### config.mk
export PLATFORM = asap7
export DESIGN_NAME = rv_decode_stage
export DESIGN_NICKNAME = d
export VERILOG_FILES = /design/src/rtl/rv_decode_stage.sv
export SDC_FILE = /design/constraint.sdc
export NUM_CORES = 1
export LEC_CHECK = 0
export ABC_AREA = 1
export BUFFER_PORTS_ARGS = -buffer_cell BUFx2_ASAP7_75t_R
export CAP_MARGIN = 20
export CORE_MARGIN = 1
export CORE_UTILIZATION = 45
export CORNER = WC
export CTS_BUF_LIST = BUFx8_ASAP7_75t_R BUFx16f_ASAP7_75t_R
export DETAILED_ROUTE_END_ITERATION = 6
export HOLD_SLACK_MARGIN = 2.0
export MAX_ROUTING_LAYER = M5
export PLACE_DENSITY = 0.68
export SETUP_SLACK_MARGIN = 15.0
export SYNTH_ARGS = -nofsm -noshare
export SYNTH_HDL_FRONTEND = slang
export SYNTH_SLANG_ARGS = --single-unit
### constraint.sdc
# times in ps, capacitances in fF
create_clock -name clk -period 530 [get_ports clk]
set_clock_uncertainty 15 [all_clocks]
set_input_delay 0 -clock clk [delete_from_list [all_inputs] [get_ports clk]]
set_output_delay 0 -clock clk [all_outputs]
set_load 2 [all_outputs]
### src/rtl/rv_decode_stage.sv
// rv_decode_stage: registered RV32I decode stage between fetch and execute.
//
// Splits each accepted instruction into its fields, builds the sign-extended
// immediate and classifies its format. The decoded entry is registered, so
// every out_* comes straight from flops. A main register plus a skid
// register keep full throughput under backpressure; in_ready depends only
// on registered state (and reset), never on out_ready.
//
// Ports:
//   clk, rst_n          clock, synchronous active-low reset
//   flush               discard all held entries; the input of that cycle is dropped
//   in_valid/in_ready   upstream handshake; in_instr/in_pc carried with it
//   out_valid/out_ready downstream handshake
//   out_pc .. out_fmt   decoded fields, immediate and format code of the main entry
//   out_illegal         opcode outside the RV32I base set
//
// Configuration macro:
//   DECODE_ILLEGAL_CHECK_EN  when defined, out_illegal flags unknown formats,
//                            non-32-bit encodings and bad funct7 on OP; when
//                            undefined out_illegal is tied to 0.

module rv_decode_stage #(
  parameter int unsigned XLEN = 32,
  parameter int unsigned PC_W = 32
) (
  input  logic            clk,
  input  logic            rst_n,
  input  logic            flush,
  input  logic            in_valid,
  output logic            in_ready,
  input  logic [31:0]     in_instr,
  input  logic [PC_W-1:0] in_pc,
  output logic            out_valid,
  input  logic            out_ready,
  output logic [PC_W-1:0] out_pc,
  output logic [6:0]      out_opcode,
  output logic [4:0]      out_rd,
  output logic [2:0]      out_funct3,
  output logic [4:0]      out_rs1,
  output logic [4:0]      out_rs2,
  output logic [6:0]      out_funct7,
  output logic [XLEN-1:0] out_imm,
  output logic [2:0]      out_fmt,
  output logic            out_illegal
);

  // Format codes
  localparam logic [2:0] FmtR   = 3'd0;
  localparam logic [2:0] FmtI   = 3'd1;
  localparam logic [2:0] FmtS   = 3'd2;
  localparam logic [2:0] FmtB   = 3'd3;
  localparam logic [2:0] FmtU   = 3'd4;
  localparam logic [2:0] FmtJ   = 3'd5;
  localparam logic [2:0] FmtUnk = 3'd7;

  // RV32I base opcodes
  localparam logic [6:0] OpOp     = 7'h33;
  localparam logic [6:0] OpLoad   = 7'h03;
  localparam logic [6:0] OpOpImm  = 7'h13;
  localparam logic [6:0] OpJalr   = 7'h67;
  localparam logic [6:0] OpSystem = 7'h73;
  localparam logic [6:0] OpFence  = 7'h0F;
  localparam logic [6:0] OpStore  = 7'h23;
  localparam logic [6:0] OpBranch = 7'h63;
  localparam logic [6:0] OpLui    = 7'h37;
  localparam logic [6:0] OpAuipc  = 7'h17;
  localparam logic [6:0] OpJal    = 7'h6F;

  typedef struct packed {
    logic [PC_W-1:0] pc;
    logic [6:0]      opcode;
    logic [4:0]      rd;
    logic [2:0]      funct3;
    logic [4:0]      rs1;
    logic [4:0]      rs2;
    logic [6:0]      funct7;
    logic [XLEN-1:0] imm;
    logic [2:0]      fmt;
    logic            illegal;
  } entry_t;

  typedef enum logic [1:0] {
    StEmpty = 2'd0,
    StFull  = 2'd1,
    StSkid  = 2'd2
  } state_e;

  state_e state_q, state_d;
  entry_t main_q, main_d;
  entry_t skid_q, skid_d;
  entry_t dec;

  logic        in_xfer;
  logic        out_xfer;
  logic [31:0] imm32;
  logic [2:0]  fmt;
  logic        illegal;

  // ---------------------------------------------------------------------------
  // Combinational decode of the incoming word
  // ---------------------------------------------------------------------------
  always_comb begin
    imm32 = 32'h0;
    fmt   = FmtUnk;
    unique case (in_instr[6:0])
      OpOp: begin
        fmt   = FmtR;
        imm32 = 32'h0;
      end
      OpLoad, OpOpImm, OpJalr, OpSystem, OpFence: begin
        fmt   = FmtI;
        imm32 = {{20{in_instr[31]}}, in_instr[31:20]};
      end
      OpStore: begin
        fmt   = FmtS;
        imm32 = {{20{in_instr[31]}}, in_instr[31:25], in_instr[11:7]};
      end
      OpBranch: begin
        fmt   = FmtB;
        imm32 = {{19{in_instr[31]}}, in_instr[31], in_instr[7], in_instr[30:25],
                 in_instr[11:8], 1'b0};
      end
      OpLui, OpAuipc: begin
        fmt   = FmtU;
        imm32 = {in_instr[31:12], 12'h000};
      end
      OpJal: begin
        fmt   = FmtJ;
        imm32 = {{11{in_instr[31]}}, in_instr[31], in_instr[19:12], in_instr[20],
                 in_instr[30:21], 1'b0};
      end
      default: begin
        fmt   = FmtUnk;
        imm32 = 32'h0;
      end
    endcase
  end

`ifdef DECODE_ILLEGAL_CHECK_EN
  // OP only defines funct7 = 0x00 (base) and 0x20 (SUB/SRA) in RV32I.
  assign illegal = (fmt == FmtUnk) || (in_instr[1:0] != 2'b11) ||
                   ((in_instr[6:0] == OpOp) && (in_instr[31:25] != 7'h00) &&
                    (in_instr[31:25] != 7'h20));
`else
  assign illegal = 1'b0;
`endif

  always_comb begin
    dec.pc      = in_pc;
    dec.opcode  = in_instr[6:0];
    dec.rd      = in_instr[11:7];
    dec.funct3  = in_instr[14:12];
    dec.rs1     = in_instr[19:15];
    dec.rs2     = in_instr[24:20];
    dec.funct7  = in_instr[31:25];
    // Signed cast sign-extends the 32-bit immediate to any XLEN >= 32.
    dec.imm     = XLEN'(signed'(imm32));
    dec.fmt     = fmt;
    dec.illegal = illegal;
  end

  // ---------------------------------------------------------------------------
  // Handshake FSM: state register
  // ---------------------------------------------------------------------------
  always_ff @(posedge clk) begin
    if (!rst_n) begin
      state_q <= StEmpty;
      main_q  <= '0;
      skid_q  <= '0;
    end else begin
      state_q <= state_d;
      main_q  <= main_d;
      skid_q  <= skid_d;
    end
  end

  assign in_xfer  = in_valid & in_ready;
  assign out_xfer = out_valid & out_ready;

  // ---------------------------------------------------------------------------
  // Handshake FSM: next state and entry movement
  // ---------------------------------------------------------------------------
  always_comb begin
    state_d = state_q;
    main_d  = main_q;
    skid_d  = skid_q;
    if (flush) begin
      // Held data is left in place; only validity is dropped.
      state_d = StEmpty;
    end else begin
      unique case (state_q)
        StEmpty: begin
          if (in_xfer) begin
            state_d = StFull;
            main_d  = dec;
          end
        end
        StFull: begin
          if (in_xfer && out_xfer) begin
            main_d = dec;
          end else if (in_xfer) begin
            state_d = StSkid;
            skid_d  = dec;
          end else if (out_xfer) begin
            state_d = StEmpty;
          end
        end
        StSkid: begin
          if (out_xfer) begin
            state_d = StFull;
            main_d  = skid_q;
          end
        end
        default: state_d = StEmpty;
      endcase
    end
  end

  // ---------------------------------------------------------------------------
  // Handshake FSM: outputs
  // ---------------------------------------------------------------------------
  always_comb begin
    in_ready    = rst_n && (state_q != StSkid);
    out_valid   = (state_q != StEmpty);
    out_pc      = main_q.pc;
    out_opcode  = main_q.opcode;
    out_rd      = main_q.rd;
    out_funct3  = main_q.funct3;
    out_rs1     = main_q.rs1;
    out_rs2     = main_q.rs2;
    out_funct7  = main_q.funct7;
    out_imm     = main_q.imm;
    out_fmt     = main_q.fmt;
    out_illegal = main_q.illegal;
  end

endmodule

==> impl_metrics.toml, run 1 <==
[grt]
grt_util_m3_pct = 19.8
grt_util_m2_pct = 23.3
grt_use_total_pct = 12.9
globalRoute.totalOverflow = 0
global_route.peak_usage_layer = "M2"
groute.layer.m4.usage_pct = 2.52
grt_pass1_vias = 10900
global_route_wire_length_before_repair_mm = 5.31
grt_max_degree = 77

[setup_path]
critical_path.top_delay_family = "simple AND/OR/NAND/NOR gates"
critical_path.slowest_cell = "DFFHQNx1_ASAP7_75t_R"
critPathMaxFanout = 62
path_cells = "BUFx2 > NAND2x2 > AND2x2 > NOR2x1 > NAND2x2 > BUFx8 > NAND2x1 > OA211x2 > BUFx2"
critical-path-max-stage-delay_ps = 86
reg2reg_slack_ps = 8
timing_worst_setup_path_type = "register to register"
worst-path-buf-inv = 3
crit_path_end_kind = "register"
critical_path_arrival_ps = 613
start_kind = "register"
crit_required_ps = 621

[placed_design]
post-place-cells = 1389
final_estimated_routing_congestion_in_global_placement = 0.570
placement.setup.worst_slack_ps = 39.8
detailedPlacementHpwl_mm = 2.09
port_buffer_cells = 169

[clock_network]
cts_root_buf = "BUFx8_ASAP7_75t_R"
clock_tree.buffer_depth = 2
insertion_delay_ps = 117
ctsHtreeMaxLevel = 4
tritoncts_clock_tree = "built"
clk_transition_reported_paths_ps = 24
clock_sinks = 200
cts_buffers = 17

[pwr]
power_frac_seq_pct = 43.7
power_frac_clock_pct = 40.2
finalPower_w = 0.000880
internal_power_contribution_w = 0.000635
share_comb_of_total_power_pct = 16.1
power.switching_w = 0.000242
cell_pwr_density_nw_per_um2 = 4700
ir_worst_vdd_mv = 2.91
p_sw_share_pct = 27.5
cellLeakagePower_nw = 2490

[logic_synthesis]
syn_inst = 1203
yosys.cell_types.count = 30
ys_seq_area_share_pct = 38.8
synth.net_count = 1272
syn-mean-instance-area_sq_um = 0.125
netlist.area_leader.share_pct = 38.8
yosys_warnings = 1
async_flop_share_pct = 0
synth.cells.most_frequent = "200 x DFFHQNx1_ASAP7_75t_R, 153 x AOI21x1_ASAP7_75t_R, 147 x AO21x1_ASAP7_75t_R, 132 x NAND2x1_ASAP7_75t_R, 129 x INVx1_ASAP7_75t_R"
synth_seq_cells = 200
synthMostInstantiatedCell = "DFFHQNx1_ASAP7_75t_R"
synthFlopType = "DFFHQNx1_ASAP7_75t_R"
cell_area_after_synthesis_sq_um = 150
yosys-top-cells-area = "DFFHQNx1_ASAP7_75t_R 39%, AOI21x1_ASAP7_75t_R 12%, AO21x1_ASAP7_75t_R 8.6%"
netlist.top_cell.by_area = "DFFHQNx1_ASAP7_75t_R"

[routing]
first_iter_violations = 187
detail_route.first_pass.iterations = 3
drtAntennaViolNets = 0
drc = 0
post_drt_via_cell_ratio = 6.71
detail_route.wirelength_mm = 3.30
vias = 11400
detail_route.wl_per_cell_um = 1.94

[final_layout]
final_net_count = 1619
final.fill_count = 1659
n_antenna_cell = 0
final_instance_count_without_filler_cells = 1697
register_area_sq_um = 58.3
fraction_of_final_layout_cells_with_drive_strength_greater_than_1_pct = 44.8
area_of_combinational_cells_with_multiple_inputs_sq_um = 74.0
syn_to_layout_area_delta_pct = 24.5

[timing]
maximum_frequency_from_static_timing_analysis_mhz = 1920
finalWorstPathRequiredPeriod_ps = 522
max_slew_margin_pct = 19.3
grt_setup_unrepaired = "yes"
slew_at_the_pin_closest_to_its_max_slew_limit_ps = 258
report.final.hold_viol_count = 0
period_share_pct = 98.5
count_of_final_setup_violators = 0
setup-tns-final_ps = 0
timing_max_transition_violations_final = 0
postLayoutSetupSlackWorst_ps = 8.05

[run_status]
outcome = "complete, no violations"

[flow_run]
max_cap_viol_count = 0

[floorplanning]
core-area_sq_um = 329
rows = 67
floorplan.die_area_sq_um = 411
floorplan.die.height_um = 20.3
io_pins = 171
initial_core_util_pct = 45.7
die_width_um = 20.3

[min_path]
timing.hold.worst.class = "input pin to register"
[cell families (layout without fill, tap and decap cells)]
group           after synthesis  after routing  synth area share (%)
other cells                   1              1                0.0291
flops                       200            200                  38.8
buf+inv                     279            639                  11.9
simple gates                225            225                  14.4
compound gates              498            498                  34.8
[state kept, by name (all words and copies together), names as in the netlist]
name and flops:
state_q 2, out_funct7 7, out_opcode 7, out_rs2 5
out_rs1 5, out_funct3 3, out_fmt 3, skid_q 99
out_pc 32, out_rd 5, out_imm 32
[power by group through the flow]
stage	Combinational (W)	Clock, W	Sequential, W
after floorplan	0.0000868	0	0.000394
after global placement	0.000116	0	0.000396
after detailed placement	0.000117	0	0.000396
after CTS	0.000141	0.000358	0.000384
after global routing	0.000149	0.000368	0.000385
final	0.000142	0.000354	0.000384
[placed cells by master, fill, tap and decap left out]
cell type,netlist,routed
BUFx5_ASAP7_75t_R,1,1
OA21x2_ASAP7_75t_R,100,100
AO21x1_ASAP7_75t_R,147,147
BUFx12f_ASAP7_75t_R,2,1
AND3x1_ASAP7_75t_R,6,6
AND2x4_ASAP7_75t_R,2,2
BUFx3_ASAP7_75t_R,33,8
NAND2x1_ASAP7_75t_R,132,132
NOR2x2_ASAP7_75t_R,10,10
CKINVDCx5p33_ASAP7_75t_R,0,4
DFFHQNx1_ASAP7_75t_R,200,200
BUFx6f_ASAP7_75t_R,6,11
NOR3x1_ASAP7_75t_R,2,2
NAND3x1_ASAP7_75t_R,4,4
OR2x2_ASAP7_75t_R,1,1
OR3x1_ASAP7_75t_R,1,1
INVx3_ASAP7_75t_R,1,3
CKINVDCx8_ASAP7_75t_R,0,6
BUFx16f_ASAP7_75t_R,0,16
INVx5_ASAP7_75t_R,0,2
AND2x2_ASAP7_75t_R,14,14
OAI21x1_ASAP7_75t_R,48,48
INVx6_ASAP7_75t_R,0,1
OA211x2_ASAP7_75t_R,50,50
INVx4_ASAP7_75t_R,0,1
AOI21x1_ASAP7_75t_R,153,153
AND3x4_ASAP7_75t_R,1,1
NOR3x2_ASAP7_75t_R,1,1
TIELOx1_ASAP7_75t_R,1,1
INVx2_ASAP7_75t_R,5,5
BUFx2_ASAP7_75t_R,100,450
BUFx8_ASAP7_75t_R,0,3
NOR2x1_ASAP7_75t_R,41,41
INVx1_ASAP7_75t_R,129,127
NAND2x2_ASAP7_75t_R,9,9
AND4x1_ASAP7_75t_R,1,1
[per-layer routing]
layer	wire length [um]	up-vias
M7	0	-
M6	0	0
M5	110	0
M4	263	108
M3	1590	547
M2	1330	6133
M1	-	4597
[worst min-delay path, stage by stage]
cell and delay (ps):
BUFx2_ASAP7_75t_R 24, BUFx2_ASAP7_75t_R 27, BUFx2_ASAP7_75t_R 28, INVx1_ASAP7_75t_R 26, AO21x1_ASAP7_75t_R 36, AOI21x1_ASAP7_75t_R 12
[stage by stage]
stage	instance area, sq um	util [%]	hold WS, ps
floorplan	150	-	-10.5
global placement	158	47.9	34.3
detailed placement	158	47.9	33.8
CTS	187	56.8	2.47
global route	187	56.8	5.05
finish	187	56.8	3.32
[area by class of cell]
class	instances	area share, %
inverter	135	3.25
clock inverter	14	1.92
tie	1	0.0234
timing repair buffer	472	19.1
clock buffer	18	2.93
tap	134	2.09
sequential	200	31.2
multi-input combinational	723	39.6
[worst paths after layout]
check,start,to,depth (start not counted)
hold / removal,in_instr[24],skid_q[47],6
setup reg to reg,state_q[1],skid_q[49],9
hold reg to reg,skid_q[67],skid_q[67],1
setup / recovery,state_q[1],skid_q[49],9
[what timing repair did]
action,4_1_cts,5_1_grt
gates resized for setup,0,7
endpoints found under the hold margin,197,0
setup buffers,0,0
hold buffers,276,0
setup endpoints to repair,0,30
No activity file was read; power rests on OpenSTA's default activity.
==> inputs of run 2 (changes only) <==
--- a/config.mk
+++ b/config.mk
@@ -12,11 +12,12 @@
 export CORE_UTILIZATION = 45
 export CORNER = WC
 export CTS_BUF_LIST = BUFx8_ASAP7_75t_R BUFx16f_ASAP7_75t_R
+export CTS_CLUSTER_DIAMETER = 20
 export DETAILED_ROUTE_END_ITERATION = 6
 export HOLD_SLACK_MARGIN = 2.0
 export MAX_ROUTING_LAYER = M5
 export PLACE_DENSITY = 0.68
-export SETUP_SLACK_MARGIN = 15.0
+export SETUP_SLACK_MARGIN = 20.0
 export SYNTH_ARGS = -nofsm -noshare
 export SYNTH_HDL_FRONTEND = slang
 export SYNTH_SLANG_ARGS = --single-unit
==> run 2 against run 1 <==
- combinational power about the same
- setup slack got worse by 3.3 ps
- register-to-register slack worse by 3 ps
- cell count fell by 0.18%
- utilization shrank 0.071 points
- die area stayed put
- cell area decreased by 0.13%
- via count shrank 0.16%
- first-iteration DRC count decreased by 2.1%
==> impl_metrics.toml, run 2 (synthesis gave the netlist of run 1 again) <==
[timing]
max_slew_margin_pct = 18.7
postLayoutSetupSlackWorst_ps = 4.71
maximum_frequency_from_static_timing_analysis_mhz = 1900
count_of_final_setup_violators = 0
timing_max_transition_violations_final = 0
finalWorstPathRequiredPeriod_ps = 525
timing.hold.ws_ps = 3.20
grt_setup_unrepaired = "yes"
setup-tns-final_ps = 0
period_share_pct = 99.1
report.final.hold_viol_count = 0
slew_at_the_pin_closest_to_its_max_slew_limit_ps = 260

[routing]
detail_route.first_pass.iterations = 3
vias = 11400
drc = 0
drtAntennaViolNets = 0
detail_route.wirelength_mm = 3.30
first_iter_violations = 183
post_drt_via_cell_ratio = 6.71
detail_route.wl_per_cell_um = 1.95

[final_layout]
final.fill_count = 1665
syn_to_layout_area_delta_pct = 24.3
area_of_combinational_cells_with_multiple_inputs_sq_um = 74.0
n_antenna_cell = 0
largest_register_ff_count = 99
final_net_count = 1616
register_area_sq_um = 58.3
largest_reg_by_ff_count = "skid_q"
fraction_of_final_layout_cells_with_drive_strength_greater_than_1_pct = 44.6
layout.cells.most_common_list = "447 x BUFx2_ASAP7_75t_R, 200 x DFFHQNx1_ASAP7_75t_R, 153 x AOI21x1_ASAP7_75t_R"
mostFrequentLayoutCell = "BUFx2_ASAP7_75t_R"
utilization_pct = 56.8

[setup_path]
crit_path_end_kind = "register"
critical_path.slowest_cell = "DFFHQNx1_ASAP7_75t_R"
critical-path-max-stage-delay_ps = 111
path_cells = "INVx1 > AND4x1 > NAND2x2 > BUFx8 > NAND2x1 > OA211x2 > BUFx2"
crit_required_ps = 608
critPathMaxFanout = 62
start_kind = "register"
critical_path.top_delay_family = "buffers and inverters"
critical_path.reg2reg.startpoint = "state_q[0]"
critical_path_arrival_ps = 603
timing_worst_setup_path_type = "register to register"
worst_setup_path_startpoint = "state_q[0]"
worst-path-buf-inv = 3

[grt]
global_route_wire_length_before_repair_mm = 5.32
globalRoute.totalOverflow = 0
grt_use_total_pct = 12.9
grt_pass1_vias = 10900
grt_max_degree = 77

[run_status]
outcome = "complete, no violations"

[placed_design]
placement.setup.worst_slack_ps = 39.8
port_buffer_cells = 169
final_estimated_routing_congestion_in_global_placement = 0.570
detailedPlacementHpwl_mm = 2.09

[clock_network]
clock_tree.buffer_depth = 2
tritoncts_clock_tree = "built"
clk_transition_reported_paths_ps = 24
cts_buffers = 17
clock_sinks = 200
cts_root_buf = "BUFx8_ASAP7_75t_R"
ctsHtreeMaxLevel = 4
insertion_delay_ps = 118

[pwr]
cellLeakagePower_nw = 2490
cell_pwr_density_nw_per_um2 = 4700
ir_worst_vdd_mv = 2.91

[floorplanning]
io_pins = 171
floorplan.die.height_um = 20.3
die_width_um = 20.3
core-area_sq_um = 329
initial_core_util_pct = 45.7
floorplan.die_area_sq_um = 411
rows = 67

[min_path]
beginning_of_the_worst_hold_path = "in_instr[24]"
timing.hold.worst.class = "input pin to register"

[flow_run]
max_cap_viol_count = 0
run 2: layout make-up:
type                    count  share of cell area, %
multi-input cells         723                   39.6
clock buffers              18                   2.93
well taps                 134                   2.09
clock inverters            14                   1.93
inverters                 135                   3.25
flip-flops and latches    200                   31.2
repair buffers            469                   19.0
tie cells                   1                 0.0234
run 2: path summary, 6_finish.rpt:
path | endpoint | cells past startpoint | slack, ps
hold reg to reg | skid_q[67] | 1 | 62
setup reg to reg | skid_q[49] | 7 | 5
hold / removal | skid_q[47] | 6 | 3
setup / recovery | skid_q[49] | 7 | 5
run 2: where the power goes:
group | switching, W | internal, W
combinational | 0.0000696 | 0.0000698
clock | 0.000163 | 0.000191
sequential | 0.00000896 | 0.000375
total | 0.000241 | 0.000635
run 2: timing repair:
action	CTS	global route
hold endpoints to repair	197	0
resized for setup	0	6
endpoints found under the setup margin	0	58
setup buffers	0	0
hold buffers	273	0
run 2: worst min-delay path, stage by stage:
cell and delay, ps:
BUFx2_ASAP7_75t_R 24, BUFx2_ASAP7_75t_R 27, BUFx2_ASAP7_75t_R 28, INVx1_ASAP7_75t_R 26, AO21x1_ASAP7_75t_R 36, AOI21x1_ASAP7_75t_R 12
run 2: metal layers:
| metal | global-route usage, % | vias up | routed length, um |
|---|---|---|---|
| M1 | - | 4591 | - |
| M2 | 23.3 | 6099 | 1320 |
| M3 | 20.0 | 567 | 1600 |
| M4 | 2.52 | 110 | 275 |
| M5 | 2.36 | 0 | 109 |
| M6 | - | 0 | 0 |
| M7 | - | - | 0 |
run 2: per-stage QoR:
| step | cells | cell area (sq um) | total power (W) |
|---|---|---|---|
| global route | 1694 | 187 | 0.000901 |
| finish | 1694 | 187 | 0.000879 |
| floorplan | 1203 | 150 | 0.000480 |
| CTS | 1694 | 187 | 0.000883 |
| detailed placement | 1389 | 158 | 0.000513 |
| global placement | 1389 | 158 | 0.000512 |
==> inputs of run 3 (changes only) <==
--- a/config.mk
+++ b/config.mk
@@ -5,7 +5,6 @@
 export SDC_FILE = /design/constraint.sdc
 export NUM_CORES = 1
 export LEC_CHECK = 0
-export ABC_AREA = 1
 export BUFFER_PORTS_ARGS = -buffer_cell BUFx2_ASAP7_75t_R
 export CAP_MARGIN = 20
 export CORE_MARGIN = 1
==> run 3 against run 2 <==
- wire length is 0.42% lower
- critical endpoint is now out_pc[11]
- synthesized cell count up 4.7%
- sequential cell count is the same
- via count increased by 0.55%
- first-iteration DRC count is 37% higher
- register-to-register slack improved by 34 ps
- die area is 0.46% lower
==> impl_metrics.toml, run 3 <==
[run_status]
outcome = "complete, no violations"

[setup_path]
reg2reg_slack_ps = 38
timing_worst_setup_path_type = "register to register"
path_cells = "BUFx2 > AND2x2 > BUFx4 > NAND2x1 > AO21x1 > OA211x2"
critical_path.reg2reg.startpoint = "state_q[0]"
start_kind = "register"
worstRegToRegCells = 6
r2r_end = "out_pc[11]"
critical_path_arrival_ps = 578
critical_path.slowest_cell = "BUFx4_ASAP7_75t_R"
critPathMaxFanout = 26
crit_path_end_kind = "register"
crit_required_ps = 617
critical-path-max-stage-delay_ps = 110

[logic_synthesis]
yosys-top-cells-area = "DFFHQNx1_ASAP7_75t_R 39%, OA211x2_ASAP7_75t_R 12%, BUFx2_ASAP7_75t_R 11%"
synth.cells.most_frequent = "228 x BUFx2_ASAP7_75t_R, 200 x DFFHQNx1_ASAP7_75t_R, 153 x OA211x2_ASAP7_75t_R, 148 x NAND2x1_ASAP7_75t_R, 131 x INVx1_ASAP7_75t_R"
ys_seq_area_share_pct = 39.0
async_flop_share_pct = 0
yosys.cell_types.count = 29
synth_seq_cells = 200
cell_area_after_synthesis_sq_um = 150
synthFlopType = "DFFHQNx1_ASAP7_75t_R"
syn_inst = 1260
synthMostInstantiatedCell = "BUFx2_ASAP7_75t_R"
netlist.area_leader.share_pct = 39.0
synth.net_count = 1329
yosys_warnings = 1
syn-mean-instance-area_sq_um = 0.119
netlist.top_cell.by_area = "DFFHQNx1_ASAP7_75t_R"

[floorplanning]
floorplan.die.height_um = 20.2
io_pins = 171
rows = 67
floorplan.die_area_sq_um = 409
core-area_sq_um = 329
die_width_um = 20.2
initial_core_util_pct = 45.4

[min_path]
timing.hold.worst_endpoint = "out_opcode[3]"
worstHoldPathCells = 5
timing.hold.worst.class = "input pin to register"
beginning_of_the_worst_hold_path = "in_instr[3]"

[final_layout]
final_net_count = 1544
final.fill_count = 1637
syn_to_layout_area_delta_pct = 18.2
area_of_combinational_cells_with_multiple_inputs_sq_um = 66.1
utilization_pct = 53.7
largest_register_ff_count = 99
mostFrequentLayoutCell = "BUFx2_ASAP7_75t_R"
fraction_of_final_layout_cells_with_drive_strength_greater_than_1_pct = 51.2
largest_reg_by_ff_count = "skid_q"
layout.cells.most_common_list = "431 x BUFx2_ASAP7_75t_R, 199 x DFFHQNx1_ASAP7_75t_R, 153 x OA211x2_ASAP7_75t_R"
register_area_sq_um = 58.3
n_antenna_cell = 0

[pwr]
finalPower_w = 0.000845
cell_pwr_density_nw_per_um2 = 4780
cellLeakagePower_nw = 2550
ir_worst_vdd_mv = 2.87

[flow_run]
max_cap_viol_count = 0

[clock_network]
tritoncts_clock_tree = "built"
cts_buffers = 17
cts_root_buf = "BUFx8_ASAP7_75t_R"
ctsHtreeMaxLevel = 4
clock_tree.buffer_depth = 2
clk_transition_reported_paths_ps = 23
insertion_delay_ps = 114
clock_sinks = 200

[timing]
timing_max_transition_violations_final = 0
report.final.hold_viol_count = 0
maximum_frequency_from_static_timing_analysis_mhz = 2030
grt_setup_unrepaired = "no"
postLayoutSetupSlackWorst_ps = 38.4
finalWorstPathRequiredPeriod_ps = 492
count_of_final_setup_violators = 0
period_share_pct = 92.8
slew_at_the_pin_closest_to_its_max_slew_limit_ps = 265
setup-tns-final_ps = 0
max_slew_margin_pct = 17.2

[routing]
drc = 0
detail_route.wl_per_cell_um = 2.03
detail_route.wirelength_mm = 3.29
drtAntennaViolNets = 0
first_iter_violations = 250
post_drt_via_cell_ratio = 7.05
vias = 11400
detail_route.first_pass.iterations = 4

[grt]
global_route_wire_length_before_repair_mm = 5.21
grt_pass1_vias = 10800
grt_max_degree = 94
grt_use_total_pct = 12.7
globalRoute.totalOverflow = 0

[placed_design]
placement.setup.worst_slack_ps = 25.8
port_buffer_cells = 169
final_estimated_routing_congestion_in_global_placement = 0.594
detailedPlacementHpwl_mm = 2.03
[run 3: cell count changes after synthesis, sizes merged, moves of 37 or more]
cell	previous run	this run
OAI21	48	7
OA211	50	153
BUF	144	257
AOI21	153	1
OR3	1	38
[run 3: where the power goes]
group	switching, W	internal (W)
logic	0.0000459	0.0000512
registers	0.00000332	0.000366
clock network	0.000152	0.000224
[run 3: kinds of logic (layout without fill, tap and decap cells)]
| kind of cell | Yosys count | in the layout | share of synthesized area [%] |
|---|---|---|---|
| AND/OR/NAND/NOR | 288 | 288 | 17.2 |
| AO/OA/AOI/OAI | 383 | 383 | 27.0 |
| buffers and inverters | 388 | 615 | 16.8 |
| other | 1 | 1 | 0.0292 |
| flip-flops | 200 | 200 | 39.0 |
[run 3: routing by layer]
layer,wire length [um],global-route usage (%),vias up
M4,280,2.67,111
M3,1600,19.9,685
M1,-,-,4519
M5,100,2.44,0
M6,0,-,0
M7,0,-,-
M2,1310,22.3,6114
[run 3: worst max path at each step]
| stage | startpoint | end |
|---|---|---|
| floorplan | state_q[0] | out_funct7[2] |
| global placement | state_q[0] | out_pc[6] |
| detailed placement | state_q[0] | out_pc[2] |
| CTS | state_q[0] | in_ready |
| global route | state_q[0] | out_pc[17] |
| finish | state_q[0] | out_pc[11] |
[run 3: final cells by class]
cell class	instances	area share, %
Timing Repair Buffer	453	19.4
Tap cell	134	2.21
Clock inverter	9	0.916
Clock buffer	22	3.83
Sequential cell	200	33.0
Multi-Input combinational cell	671	37.4
Tie cell	1	0.0247
Inverter	131	3.25
[run 3: worst max-delay path: cells and delay by family, from the launching register on]
kind,cells,cell delay (ps)
flip-flops,1,106
AND/OR/NAND/NOR,2,100
AO/OA/AOI/OAI,2,88
buffers and inverters,2,162
[run 3: through the flow]
step	instance area [sq um]	hold WS, ps	instances
floorplan	150	18.4	1260
global placement	150	40.2	1342
detailed placement	150	40.9	1342
CTS	177	2.19	1620
global route	177	2.16	1621
finish	177	5.69	1621
[run 3: repair_timing]
item,4_1_cts,5_1_grt
endpoints found under the setup margin,2,15
hold buffers,247,0
cloned,0,0
pin swaps,0,0
resized for setup,2,4
setup buffers,0,1
hold endpoints to repair,193,0
